`config.mk`:
```
export PLATFORM = ihp-sg13g2
export DESIGN_NAME = exp_aligner
export DESIGN_NICKNAME = d
export VERILOG_FILES = /design/src/rtl/exp_aligner_pkg.sv /design/src/rtl/exp_aligner_shifter.sv /design/src/rtl/exp_aligner.sv
export SDC_FILE = /design/constraint.sdc
export NUM_CORES = 1
export LEC_CHECK = 0
export ABC_AREA = 1
export BUFFER_PORTS_ARGS = -buffer_cell sg13g2_buf_2
export CORE_MARGIN = 24
export CORE_UTILIZATION = 59
export DETAILED_ROUTE_END_ITERATION = 10
export PLACE_DENSITY = 0.85
export SYNTH_ARGS = -nofsm -noshare
export SYNTH_HDL_FRONTEND = slang
export SYNTH_SLANG_ARGS = --single-unit
```
`constraint.sdc`:
```
create_clock -name clk -period 3.2 [get_ports clk]
set_input_delay 0.48 -clock clk [delete_from_list [all_inputs] [get_ports clk]]
set_output_delay 0.48 -clock clk [all_outputs]
set_load 0.01 [all_outputs]
```
`src/rtl/exp_aligner_pkg.sv`:
```
`default_nettype none
// ============================================================================
// Module   : exp_aligner_pkg
// Purpose  : Shared widths and state encoding for the FP32 multi-operand
//            adder front end (exponent aligner and its shifter).
// Contents : EXP_W, FRAC_W, MANT_W, HIDDEN_POS, GUARD_W, state_t
// Revision : 1.0 - initial release
// ============================================================================
package exp_aligner_pkg;

    localparam int EXP_W      = 8;
    localparam int FRAC_W     = 23;
    localparam int MANT_W     = 50;
    localparam int HIDDEN_POS = 46;
    localparam int GUARD_W    = 23;

    typedef enum logic [0:0] {
        COLLECT = 1'b0,
        EMIT    = 1'b1
    } state_t;

endpackage
`default_nettype wire

```
`src/rtl/exp_aligner_shifter.sv`:
```
`default_nettype none
// ============================================================================
// Module   : align_shifter
// Purpose  : Combinational right shift of a 24-bit significand placed at
//            bits [46:23] of a 50-bit magnitude, with sticky collection
//            into bit 0.
// Ports    : i_m   [23:0] significand {hidden, frac}
//            i_d   [7:0]  right-shift distance
//            o_mag [49:0] aligned magnitude
// Revision : 1.0 - initial release
// ============================================================================
module align_shifter
    import exp_aligner_pkg::*;
(
    input  logic [FRAC_W:0]   i_m,
    input  logic [EXP_W-1:0]  i_d,
    output logic [MANT_W-1:0] o_mag
);

    localparam logic [MANT_W-1:0] c_STICKY_ONLY = {{(MANT_W-1){1'b0}}, 1'b1};

    logic [MANT_W-1:0] w_placed;
    logic [MANT_W-1:0] w_shifted;
    logic [MANT_W-1:0] w_lost;

    always_comb begin
        // Three headroom bits above the hidden one, guard field below it.
        w_placed  = {{(MANT_W-HIDDEN_POS-1){1'b0}}, i_m, {GUARD_W{1'b0}}};
        w_shifted = w_placed >> i_d;
        // Bits that fall below bit 0 are exactly those under the low mask.
        w_lost    = w_placed & ~({MANT_W{1'b1}} << i_d);
        if (i_d >= EXP_W'(MANT_W)) begin
            o_mag = c_STICKY_ONLY;
        end else begin
            o_mag = w_shifted | {{(MANT_W-1){1'b0}}, |w_lost};
        end
    end

endmodule
`default_nettype wire

```
`src/rtl/exp_aligner.sv`:
```
`default_nettype none
// ============================================================================
// Module   : exp_aligner
// Purpose  : Collects a batch of up to DEPTH float32 operands, tracks the
//            batch maximum exponent, then emits every operand as sign plus
//            a 50-bit magnitude right-aligned to that maximum.
// Ports    : clk, rst_n (async active-low)
//            in_valid/in_ready/in_data[31:0]/in_last   operand input
//            out_valid/out_ready                       output handshake
//            out_sign, out_mant[49:0], out_exp_max[7:0],
//            out_last, out_special                     aligned operand
// Revision : 1.0 - initial release
// ============================================================================
module exp_aligner
    import exp_aligner_pkg::*;
#(
    parameter int DEPTH = 8
)(
    input  logic              clk,
    input  logic              rst_n,
    input  logic              in_valid,
    output logic              in_ready,
    input  logic [31:0]       in_data,
    input  logic              in_last,
    output logic              out_valid,
    input  logic              out_ready,
    output logic              out_sign,
    output logic [MANT_W-1:0] out_mant,
    output logic [EXP_W-1:0]  out_exp_max,
    output logic              out_last,
    output logic              out_special
);

    localparam int c_IDX_W = (DEPTH > 1) ? $clog2(DEPTH) : 1;
    localparam int c_CNT_W = c_IDX_W + 1;
    localparam logic [c_CNT_W-1:0] c_CNT_ONE   = c_CNT_W'(1);
    localparam logic [c_CNT_W-1:0] c_CNT_CLOSE = c_CNT_W'(DEPTH - 1);
    localparam logic [c_IDX_W-1:0] c_IDX_ONE   = c_IDX_W'(1);

    // ------------------------------------------------------------------
    // State
    // ------------------------------------------------------------------
    state_t             r_state;
    logic [c_CNT_W-1:0] r_count;
    logic [c_IDX_W-1:0] r_idx;
    logic [EXP_W-1:0]   r_exp_max;
    logic               r_special;
    logic [31:0]        r_buf [DEPTH];

    logic               r_out_valid;
    logic               r_out_sign;
    logic [MANT_W-1:0]  r_out_mant;
    logic [EXP_W-1:0]   r_out_exp_max;
    logic               r_out_last;
    logic               r_out_special;

    // ------------------------------------------------------------------
    // Next-state signals
    // ------------------------------------------------------------------
    state_t             w_state_nxt;
    logic [c_CNT_W-1:0] w_count_nxt;
    logic [c_IDX_W-1:0] w_idx_nxt;
    logic [EXP_W-1:0]   w_exp_max_nxt;
    logic               w_special_nxt;
    logic               w_out_valid_nxt;
    logic               w_out_sign_nxt;
    logic [MANT_W-1:0]  w_out_mant_nxt;
    logic [EXP_W-1:0]   w_out_exp_max_nxt;
    logic               w_out_last_nxt;
    logic               w_out_special_nxt;

    logic               w_in_fire;
    logic               w_out_fire;
    logic               w_close;
    logic [EXP_W-1:0]   w_in_exp;
    logic [EXP_W-1:0]   w_exp_max_upd;
    logic               w_special_upd;
    logic [c_IDX_W-1:0] w_idx_inc;

    logic [31:0]        w_src;
    logic [EXP_W-1:0]   w_src_exp;
    logic [EXP_W-1:0]   w_src_exp_max;
    logic [EXP_W-1:0]   w_d;
    logic [FRAC_W:0]    w_m;
    logic [MANT_W-1:0]  w_shift_mag;
    logic [MANT_W-1:0]  w_src_mag;

    assign in_ready = (r_state == COLLECT);

    always_comb begin
        w_in_exp      = in_data[30:23];
        w_in_fire     = in_valid && (r_state == COLLECT);
        w_out_fire    = r_out_valid && out_ready;
        // exp==0 can never exceed the running max, so zeros/denormals drop out.
        w_exp_max_upd = (w_in_exp > r_exp_max) ? w_in_exp : r_exp_max;
        w_special_upd = r_special || (w_in_exp == {EXP_W{1'b1}});
        w_close       = in_last || (r_count == c_CNT_CLOSE);
        w_idx_inc     = r_idx + c_IDX_ONE;

        // The aligner always works on the operand the output register
        // loads next: buf[0] (or the word arriving now when it is the
        // only one) at batch close, buf[idx+1] while emitting.
        if (r_state == COLLECT) begin
            w_src         = (r_count == '0) ? in_data : r_buf[0];
            w_src_exp_max = w_exp_max_upd;
        end else begin
            w_src         = r_buf[w_idx_inc];
            w_src_exp_max = r_exp_max;
        end
        w_src_exp = w_src[30:23];
        w_d       = w_src_exp_max - w_src_exp;
        w_m       = {(w_src_exp != '0), w_src[FRAC_W-1:0]};
    end

    align_shifter u_shifter (
        .i_m   (w_m),
        .i_d   (w_d),
        .o_mag (w_shift_mag)
    );

    // Zero and denormal operands are flushed to a zero magnitude.
    assign w_src_mag = (w_src_exp == '0) ? '0 : w_shift_mag;

    // ------------------------------------------------------------------
    // Next-state / output-register logic
    // ------------------------------------------------------------------
    always_comb begin
        w_state_nxt       = r_state;
        w_count_nxt       = r_count;
        w_idx_nxt         = r_idx;
        w_exp_max_nxt     = r_exp_max;
        w_special_nxt     = r_special;
        w_out_valid_nxt   = r_out_valid;
        w_out_sign_nxt    = r_out_sign;
        w_out_mant_nxt    = r_out_mant;
        w_out_exp_max_nxt = r_out_exp_max;
        w_out_last_nxt    = r_out_last;
        w_out_special_nxt = r_out_special;

        case (r_state)
            COLLECT: begin
                if (w_in_fire) begin
                    w_count_nxt   = r_count + c_CNT_ONE;
                    w_exp_max_nxt = w_exp_max_upd;
                    w_special_nxt = w_special_upd;
                    if (w_close) begin
                        w_state_nxt       = EMIT;
                        w_idx_nxt         = '0;
                        w_out_valid_nxt   = 1'b1;
                        w_out_sign_nxt    = w_src[31];
                        w_out_mant_nxt    = w_src_mag;
                        w_out_exp_max_nxt = w_exp_max_upd;
                        w_out_last_nxt    = (r_count == '0);
                        w_out_special_nxt = w_special_upd;
                    end
                end
            end
            EMIT: begin
                if (w_out_fire) begin
                    if (r_out_last) begin
                        w_state_nxt       = COLLECT;
                        w_count_nxt       = '0;
                        w_idx_nxt         = '0;
                        w_exp_max_nxt     = '0;
                        w_special_nxt     = 1'b0;
                        w_out_valid_nxt   = 1'b0;
                        w_out_sign_nxt    = 1'b0;
                        w_out_mant_nxt    = '0;
                        w_out_exp_max_nxt = '0;
                        w_out_last_nxt    = 1'b0;
                        w_out_special_nxt = 1'b0;
                    end else begin
                        w_idx_nxt       = w_idx_inc;
                        w_out_valid_nxt = 1'b1;
                        w_out_sign_nxt  = w_src[31];
                        w_out_mant_nxt  = w_src_mag;
                        w_out_last_nxt  = ({1'b0, w_idx_inc} == (r_count - c_CNT_ONE));
                    end
                end
            end
            default: begin
                w_state_nxt = COLLECT;
            end
        endcase
    end

    always_ff @(posedge clk or negedge rst_n) begin
        if (!rst_n) begin
            r_state       <= COLLECT;
            r_count       <= '0;
            r_idx         <= '0;
            r_exp_max     <= '0;
            r_special     <= 1'b0;
            r_out_valid   <= 1'b0;
            r_out_sign    <= 1'b0;
            r_out_mant    <= '0;
            r_out_exp_max <= '0;
            r_out_last    <= 1'b0;
            r_out_special <= 1'b0;
        end else begin
            r_state       <= w_state_nxt;
            r_count       <= w_count_nxt;
            r_idx         <= w_idx_nxt;
            r_exp_max     <= w_exp_max_nxt;
            r_special     <= w_special_nxt;
            r_out_valid   <= w_out_valid_nxt;
            r_out_sign    <= w_out_sign_nxt;
            r_out_mant    <= w_out_mant_nxt;
            r_out_exp_max <= w_out_exp_max_nxt;
            r_out_last    <= w_out_last_nxt;
            r_out_special <= w_out_special_nxt;
        end
    end

    // Operand buffer; the write slot is the running count.
    always_ff @(posedge clk or negedge rst_n) begin
        if (!rst_n) begin
            for (int i = 0; i < DEPTH; i++) begin
                r_buf[i] <= '0;
            end
        end else if (w_in_fire) begin
            r_buf[r_count[c_IDX_W-1:0]] <= in_data;
        end
    end

    assign out_valid   = r_out_valid;
    assign out_sign    = r_out_sign;
    assign out_mant    = r_out_mant;
    assign out_exp_max = r_out_exp_max;
    assign out_last    = r_out_last;
    assign out_special = r_out_special;

endmodule
`default_nettype wire
```
Word level (Yosys, flattened, before mapping):

Cells that the tools add are included.

* $add $sub $neg: 4
* multiply operators: 0
* divide/modulo/power cells: 0
* $lt $le $gt $ge: 5
* equal/unequal tests: 7
* shift-type cells: 2
* multiplexer cells: 59
* bitwise logic cells: 6
* reduce and logical (&&, ||, !) cells: 12

Operators with widths (number)
* 50-bit 2-to-1 mux: 6
* 256-bit bitwise mux: 1
* 32-bit 2-to-1 mux: 5
* 50-bit one-hot mux with 2 select lines: 1
* 32-bit binary-select mux with 3-bit select: 1
* 32-bit demux with 3-bit select: 1
* 8-bit 2-to-1 mux: 7
* 47-bit by 50-bit bitwise AND with 50-bit output: 1
* 50-bit NOT: 1
* 50-bit by 1-bit OR with 50-bit output: 1
* 50-bit OR reduction: 1
* 50-bit by 8-bit left shift with 50-bit output (first input constant): 1
* 47-bit by 8-bit >> shifter with 50-bit output: 1
* 8-bit one-hot mux with 2 select lines: 2
* 1-bit 2-to-1 mux: 20
* 3-bit 2-to-1 mux: 4
* 4-bit 2-to-1 mux: 3
* 1-bit one-hot mux with 2 select lines: 6
* 8-bit == test (second input constant): 1
* 4-bit greater-or-equal comparator (second input constant): 2
* 8-bit by 6-bit greater-or-equal comparator with 1-bit output (second input constant): 1
* 8-bit greater-than comparator: 1
* 8-bit zero test: 1
* 2-bit by 1-bit inequality test with 1-bit output (second input constant): 4
* other kinds (17): 22

* flip-flop bits (word level): 335
* bits in latches: 0
* bits in writable memories: 0
* ROM bits: 0
* bits of input ports: 37
* output and inout bits: 63
* memories kept: 0

Depth between registers and ports, before layout:

Gate-level depths: netlist of the first run.

* depth in word-level cells: 17
* depth in mapped cells: 39

Hierarchy:

Synthesis of the first run repeated with hierarchy kept, for this count alone.

* cells, all modules: 2210
* area, all modules: 32404.7 sq um

Modules (own cells, without submodules)
* exp_aligner: instances 1, cells an instance 1713, area an instance 28175.8 sq um, sequential area each 16411.2 sq um
* align_shifter: instances 1, cells an instance 497, area an instance 4228.9 sq um, sequential area each 0.0 sq um

Least setup slack after synthesis of the first run:

Ideal clock, no wire load.

* kind: input -> register
* from: in in_data[25]
* to: reg r_out_mant[20], in the netlist out_mant[20]
* setup time: 0.124 ns
* arrival: 2.781 ns
* slack: 0.295 ns
* stages: 35
* cell sequence: buf_4 > xor2_1 > nor2_1 > nand2_1 > nand2_1 > nand2_1 > nand2_2 > nand2_2 > buf_8 > nand2_2 > nand3_1 > buf_8 > a21oi_1 > a21oi_2 > o21ai_1 > nand2_2 > nand2_2 > nand2_2 > nand2_2 > nand2_2 > nand2_2 > nand2_2 > nand2_2 > nand2_1 > nand2_2 > buf_8 > buf_16 > buf_8 > nand3_1 > o21ai_1 > nand2_1 > nand3_1 > nor2b_1 > a21oi_1 > a21oi_1

* word-level cells in the longest chain between the ends: 11
* elaborated cells between the ends (all ways): 18
* classes of those cells: 1 x add/sub; 2 x order compare; 1 x shift; 11 x mux; 1 x bitwise; 2 x reduce/logical

Ends and longest elaborated chain
* start, declared: RTL line exp_aligner.sv:23 `input logic [31:0] in_data,`
* 8-bit greater-than comparator: RTL line exp_aligner.sv:95 `w_exp_max_upd = (w_in_exp > r_exp_max) ? w_in_exp : r_exp_max;`
* 8-bit 2-to-1 mux: RTL line exp_aligner.sv:95
* 8-bit 2-to-1 mux: RTL line exp_aligner.sv:103 `if (r_state == COLLECT) begin`
* 8-bit subtractor: RTL line exp_aligner.sv:111 `w_d = w_src_exp_max - w_src_exp;`
* 47-bit by 8-bit >> shifter with 50-bit output: RTL line exp_aligner_shifter.sv:29 `w_shifted = w_placed >> i_d;`
* 50-bit by 1-bit OR with 50-bit output: RTL line exp_aligner_shifter.sv:35 `o_mag = w_shifted | {{(MANT_W-1){1'b0}}, |w_lost};`
* 50-bit 2-to-1 mux: RTL line exp_aligner_shifter.sv:32 `if (i_d >= EXP_W'(MANT_W)) begin`
* 50-bit 2-to-1 mux (*): RTL line exp_aligner.sv:122 `assign w_src_mag = (w_src_exp == '0) ? '0 : w_shift_mag;`
* 50-bit 2-to-1 mux, on equally long branches: RTL line exp_aligner.sv:160, exp_aligner.sv:146
* 50-bit 2-to-1 mux, on equally long branches: RTL line exp_aligner.sv:159, exp_aligner.sv:142
* 50-bit one-hot mux with 2 select lines (*): RTL line exp_aligner.sv:140 `case (r_state)`
* end signal, assigned: RTL line exp_aligner.sv:208 `r_out_mant <= w_out_mant_nxt;`
* end, declared: RTL line exp_aligner.sv:52 `logic [MANT_W-1:0] r_out_mant;`

Mark *: on every way between the ends. The rest lies on a longest branch, timed or not. The select of a mux whose other input is x is not followed.
A chain may end at the register's enable or synchronous reset.

Final worst setup path of the first run:

* from: in in_data[30]
* to: reg r_out_mant[0], in the netlist out_mant[0]

* word-level cells in the longest chain between the ends: 14
* elaborated cells between the ends (all ways): 22
* classes of those cells: 1 x add/sub; 2 x order compare; 2 x shift; 11 x mux; 3 x bitwise; 3 x reduce/logical

Ends and longest elaborated chain
* 8-bit greater-than comparator: RTL line exp_aligner.sv:95
* 8-bit 2-to-1 mux: RTL line exp_aligner.sv:95
* 8-bit 2-to-1 mux: RTL line exp_aligner.sv:103
* 8-bit subtractor: RTL line exp_aligner.sv:111
* 50-bit by 8-bit left shift with 50-bit output: RTL line exp_aligner_shifter.sv:31 `w_lost = w_placed & ~({MANT_W{1'b1}} << i_d);`
* 50-bit NOT: RTL line exp_aligner_shifter.sv:31
* 47-bit by 50-bit bitwise AND with 50-bit output: RTL line exp_aligner_shifter.sv:31
* 50-bit OR reduction: RTL line exp_aligner_shifter.sv:35
* 50-bit by 1-bit OR with 50-bit output: RTL line exp_aligner_shifter.sv:35
* 50-bit 2-to-1 mux: RTL line exp_aligner_shifter.sv:32
* 50-bit 2-to-1 mux (*): RTL line exp_aligner.sv:122
* 50-bit 2-to-1 mux, on equally long branches: RTL line exp_aligner.sv:160, exp_aligner.sv:146
* 50-bit 2-to-1 mux, on equally long branches: RTL line exp_aligner.sv:159, exp_aligner.sv:142
* 50-bit one-hot mux with 2 select lines (*): RTL line exp_aligner.sv:140

Marked as above.

==> metrics.txt, run 1 <==
status=finished clean; WL Metal3=~31 mm; Initial Util=around 60%; die area=about 80000 um2; Buffers & Inverters on Critical Path=3; antenna violations before repair=0; CP max FO=7; CP top delay family=simple AND/OR/NAND/NOR gates; period utilization=a little over nine tenths; Synth Instances=roughly 2.2k; clock skew=0.0112 ns; latest clock arrival within the worst-skew pair=roughly 0.32 ns; max-fanout violation count=0; n_taps=0; commonest register cell after synthesis=dfrbpq_1; CTS Sinks=approximately 330; clk buf depth=3; Max stage delay cell, worst path=nand3_1; PortBufs=between 90 and 100; Routed Wire Length=between 70 and 80 mm; cell mode on critical path=nand2_2; CTS Hold Buffers Added=0; H-tree Lvls=3; DRC violations left=0; Seq/Total Area, Yosys=50.6%; synthesized area=approximately 32000 um2; R2R Path Start=r_exp_max[7]; core area=53800 um2; pin count of the biggest net entering global routing=9; first-pass GRT wire length=between 100 and 150 mm; # setup viols final=0; # diodes=0; io pins=100; Clk Tree Root Cell=buf_8; Rows=61; Initial DRT Pass Iterations=5; worst hold slack=between 0.2 and 0.3 ns; most frequent cells in the layout=nand2_1, buf_1, dfrbpq_1; Multi-input gate area=13500 um2; crit path DAT=~3.3 ns; crit path time final=3.08 ns; library cell with the largest summed area after synthesis=dfrbpq_1; FF/Latch Area=approximately 16000 um2; synth top area cells=dfrbpq_1, nand2_1, o21ai_1; FF+latch count, synth=around 330; Synth top area share=50.6%; Metal4 wire length=~6 mm; reg2reg setup slack=0.14 ns; max-slew violation total from the final report=0; Achievable Freq=approximately 0.33 GHz; Worst Hold End=out_mant[41]; CP peak stage delay=between 0.15 and 0.2 ns; number of global-route vias before repair=between 15k and 20k; vias per inst=7.08; CTS tree=built; share of cells above drive strength 1=about 10%; CP Class=primary input to flop; hold crit path type=flop to flop; syn avg cell area=14.8 um2; R2R depth=32; synthesis-to-layout area growth=13.5%; DPL Wire Length=roughly 56 mm; post-route ant nets=0; Yosys warnings=1; CP startpoint kind=primary input; Nets=2541; fill cell count=around 2.5k; routed len/inst=slightly below 30 um; total CTS buffers=approximately 50; final hold vios=0; All-Layer GR Usage=11.8%; Vias=17.8k; routability cong.=around 0.53; global route overflow=0; Max Cap Violations=0; commonest non-fill, non-tap cell in the layout=nand2_1; synth unique cells=35; WL Metal2=approximately 36 mm; Hold Crit Depth=2; headroom to the max-slew limit=between 80 and 90%; RR Endpoint=out_mant[0]; die width=281 um; clock-pin slew on the worst setup and hold paths=0.03 ns; Slew @ Worst Pin=around 0.44 ns; Worst setup EP type=flop; Worst Min Path Start=out_mant[41]; initial detailed-routing violation count=1556; Die Span Y=approximately 280 um; required arrival time at the worst endpoint=between 3 and 4 ns
## cell type report
class | instances | share of cell area (%)
sequential | 332 | 44.6
multi-input combinational | 1536 | 36.9
timing repair buffer | 457 | 9.98
clock buffer | 57 | 6.55
inverter | 123 | 1.95
tie | 3 | 0.0597
clock inverter | 1 | 0.0298
## through the flow
| stage | setup WS, ns | cells | setup TNS [ns] | util (%) | instance area, um2 |
|---|---|---|---|---|---|
| floorplan | 0.295 | 2174 | 0 | - | 32200 |
| global placement | 0.0693 | 2421 | 0 | 62.8 | 33800 |
| detailed placement | -0.114 | 2421 | -1.94 | 62.8 | 33800 |
| CTS | 0.128 | 2479 | 0 | 67.3 | 36200 |
| global route | -0.0624 | 2509 | -0.508 | 67.9 | 36500 |
| finish | 0.124 | 2509 | 0 | 67.9 | 36500 |
## state kept, by name (all words and copies together) (netlist names), 3 cells and up
| register | cells |
|---|---|
| out_mant | 47 |
| r_idx | 3 |
| r_buf | 256 |
| out_exp_max | 8 |
| r_count | 4 |
| r_exp_max | 8 |
## cells by family (layout without fill, tap and decap cells)
family,after synthesis,after routing,synth area share (%)
muxes,1,1,0.0564
AOI/OAI and AO/OA,625,625,18.6
buffers and inverters,303,638,7.67
xor gates and xnor gates,18,18,0.812
and+or+nand+nor,892,892,22.3
other,1,3,0.0226
DFF,332,332,50.6
## repair_timing
action,in CTS,in global routing
setup endpoints to repair,0,46
gates resized for setup,0,22
setup buffers,0,30
## routing by layer
layer	part of all wire (%)	global-route usage, %	up-vias
Metal1	-	-	8319
Metal2	49	30.1	8392
Metal3	42	17.8	1023
Metal4	8.3	0.716	23
Metal5	0.23	0.0386	-
## worst max path at each step
stage                              end  slack (ns)    startpoint  cells after the start
after floorplan           out_mant[20]        0.30   in_data[25]                     35
after global placement    out_mant[26]        0.07   in_data[30]                     25
after detailed placement  out_mant[12]       -0.11   in_data[30]                     29
after CTS                  out_mant[2]        0.13      r_idx[0]                     29
after global routing       out_mant[0]       -0.06  r_exp_max[7]                     32
final                      out_mant[0]        0.12   in_data[30]                     33
## cell usage after synthesis (2+ instances only)
| cell | number |
|---|---|
| buf_16 | 2 |
| inv_4 | 2 |
| nor4_1 | 3 |
| a21oi_2 | 2 |
| nand3_1 | 209 |
| xor2_1 | 6 |
| and3_1 | 2 |
| o21ai_1 | 271 |
| nor2_2 | 10 |
| dfrbpq_1 | 332 |
| nand3b_1 | 5 |
| buf_1 | 122 |
| a22oi_1 | 154 |
| buf_2 | 27 |
| and2_1 | 9 |
| xnor2_1 | 12 |
| nand2b_1 | 15 |
| nor2b_1 | 13 |
| inv_1 | 113 |
| nand2_2 | 34 |
| nor3_1 | 12 |
| inv_2 | 7 |
| nand2_1 | 395 |
| a21oi_1 | 192 |
| a21o_1 | 5 |
| nor2_1 | 182 |
| buf_4 | 16 |
| buf_8 | 13 |
## worst min-delay path: stages, from the launching register on
cell	delay, ns
dfrbpq_1	0.17
nand2_1	0.04
o21ai_1	0.04
Power of run 1 is not shown: default switching activity piles up to over one toggle a cycle in this logic, so the estimate is an artifact.
==> inputs of run 2 (changes only) <==
- SYNTH_HIERARCHICAL: unset -> 1
==> metrics.txt, run 2 <==
CP Class=primary input to flop; # placed instances=2549 (+5.3%); status=finished clean; Rows=61 (unchanged); Largest Register=r_buf; Slew @ Worst Pin=0.529 ns (+0.0846 ns); dominant combinational cell family by area after synthesis=simple AND/OR/NAND/NOR gates; cell with the most instances after synthesis=nand2_1; cell mode on critical path=nand2_2; pin count of the biggest net entering global routing=9 (unchanged); synthesized area=32400 um2 (+0.77%); headroom to the max-slew limit=78.9% (-3.4 points); synthesis-to-layout area growth=16.4%; # setup viols final=0 (unchanged); synth unique cells=35 (unchanged); Synth top area share=50.6% (+0.069 points); CP startpoint kind=primary input; placed inst area=34900 um2 (+3.4%); die width=282 um (+0.32%); Worst Min Path Start=r_buf[211]; H-tree Lvls=3 (unchanged); library cell with the largest summed area after synthesis=dfrbpq_1; worst hold slack=0.290 ns (+0.00360 ns); max FFs per register=256 (unchanged); latest clock arrival within the worst-skew pair=0.32 ns (about the same); Worst Hold End=r_buf[211]; DRC violations left=0 (unchanged); # diodes=0 (unchanged); hold crit path type=flop to flop; io pins=100 (unchanged); All-Layer GR Usage=12.0% (+0.23 points); total CTS buffers=51 (unchanged); Vias=18.5k (+3.9%); R2R Path Start=r_idx[0]; period utilization=99.3% (+3.1 points); post-synthesis compound-gate area fraction=18.0% (-0.60 points); syn avg cell area=14.7 um2 (-0.97%); Clk Tree Root Cell=buf_8; vias per inst=7.01 (-1.0%); final hold vios=0 (unchanged); pre-CTS setup slack=-0.212 ns (-0.0978 ns); post-route ant nets=0 (unchanged); final instance area=37700 um2 (+3.4%); Metal4 wire length=7.55 mm (+22%); FF+latch count, synth=335 (+0.90%); final setup margin=0.0238 ns (-0.0999 ns); PortBufs=99 (+3.1%); clock-pin slew on the worst setup and hold paths=0.03 ns (about the same); power per cell area=roughly 250 nW/um2; DPL Wire Length=56.9 mm (+1.5%); crit path DAT=3.36 ns (+0.08 ns); die area=79700 um2 (+0.64%); CTS Sinks=335 (+0.90%); CP max FO=7 (unchanged); Max Cap Violations=0 (unchanged); crit path time final=3.18 ns (+0.0999 ns); global route overflow=0 (unchanged); max-fanout violation count=0 (unchanged); Tot Pwr=a little over 9 mW; RSZ-0062 raised after global routing=yes; R2R depth=32 (unchanged); reg2reg setup slack=0.05 ns (-0.09 ns); commonest register cell after synthesis=dfrbpq_1; simple-gate portion of the synthesized area=23.5% (+1.2 points); Layout Utilization=69.8% (+2.0 points); Yosys warnings=4 (+3); initial detailed-routing violation count=1658 (+6.6%); total negative slack=0 ns (unchanged); Initial DRT Pass Iterations=7 (+2); commonest non-fill, non-tap cell in the layout=nand2_1; WL Metal3=32.2 mm (+2.5%); routability cong.=0.541 (+1.1%); max-slew violation total from the final report=0 (unchanged); clk buf depth=3 (unchanged); antenna violations before repair=0 (unchanged); fill cell count=2418 (-4.1%); post-synthesis xor/xnor area fraction=0.717% (-0.096 points); Seq/Total Area, Yosys=50.6% (+0.069 points); Initial Util=60.0% (+0.21 points); Die Span Y=282 um (+0.32%); post-route insts no fill=2634 (+5.0%); Synth Instances=2210 (+1.7%); n_taps=0 (unchanged); static leakage=around 1300 nW; routed len/inst=29.1 um (-1.5%); CP peak stage delay=0.21 ns (+0.04 ns); share of cells above drive strength 1=11.1% (+1.1 points); required arrival time at the worst endpoint=3.38 ns (-0.03 ns); CTS tree=built; RR Endpoint=out_mant[27]; WL Metal2=36.8 mm (+1.2%); maximum vdd ir drop=~7700 uV; Worst setup EP type=flop; Achievable Freq=0.315 GHz (-3.1%); Routed Wire Length=76.7 mm (+3.4%); Max stage delay cell, worst path=o21ai_1; Hold Crit Depth=2 (unchanged); number of global-route vias before repair=17.3k (+3.6%); core area=54000 um2 (+0.41%); first-pass GRT wire length=118 mm (+2.8%); leading cell types by count after synthesis=nand2_1, dfrbpq_1, o21ai_1; mux contribution to synthesized area=0% (-0.056 points); synth top area cells=dfrbpq_1, nand2_1, o21ai_1; Nets=2666 (+4.9%); clock skew=0.00997 ns (-0.00119 ns); most frequent cells in the layout=nand2_1, buf_1, dfrbpq_1
run 2: changes by cell type in the layout (fill, tap and decap cells not counted), sizes merged, moves of 4 or more:
cell,change
nand3,+73
a21oi,-49
nand2,+12
inv,+20
and2,-5
xnor2,-4
o21ai,+34
nor2,-22
nor2b,-8
nand2b,-5
nor3,-5
buf,+74
run 2: power by group:
group          internal (mW)  total, mW  switching [mW]
sequential              5.56       5.56               0
clock                   2.37       3.61            1.23
combinational         0.0360      0.151           0.115
total                   7.97       9.32            1.35
run 2: worst max-delay path by stage:
stage                        end  slack, ns  depth (start not counted)          from
floorplan           out_mant[10]       0.20                         39   in_data[25]
global placement     out_mant[3]      -0.09                         33   in_data[26]
detailed placement   out_mant[3]      -0.21                         33   in_data[26]
CTS                  out_mant[3]      0.005                         32      r_idx[0]
global route         out_mant[3]      -0.19                         34  r_exp_max[2]
finish              out_mant[27]       0.02                         38   in_data[25]
run 2: layout make-up:
type	count	area, um2	area share, %
Multi-Input combinational cell	1564	13800	36.5
Sequential cell	335	16400	43.5
Timing Repair Buffer	531	4250	11.3
Inverter	143	855	2.27
Tie cell	3	21.8	0.0577
Clock inverter	1	5.44	0.0144
Clock buffer	57	2390	6.33
run 2: timing repair:
| item | 4_1_cts | 5_1_grt |
|---|---|---|
| endpoints found under the setup margin | 0 | 47 |
| hold buffers | 0 | 0 |
| setup buffers | 0 | 29 |
| gates resized for setup | 0 | 55 |
run 2: logic make-up after synthesis:
logic type	after synthesis
XOR/XNOR	16
flip-flops	335
AO/OA/AOI/OAI	610
AND/OR/NAND/NOR	938
other	1
buffers and inverters	310
run 2: metal layers:
metal	share of wire [%]	track usage, %
Metal5	0.20	0
Metal2	48	30.4
Metal3	42	18.0
Metal4	9.8	1.13
run 2: critical path: cells and delay by family:
kind	cells	cell delay, ns
buf+inv	5	0.42
compound gates	5	0.62
simple gates	28	1.83
Note: power is estimated with default switching activity, not from simulation.
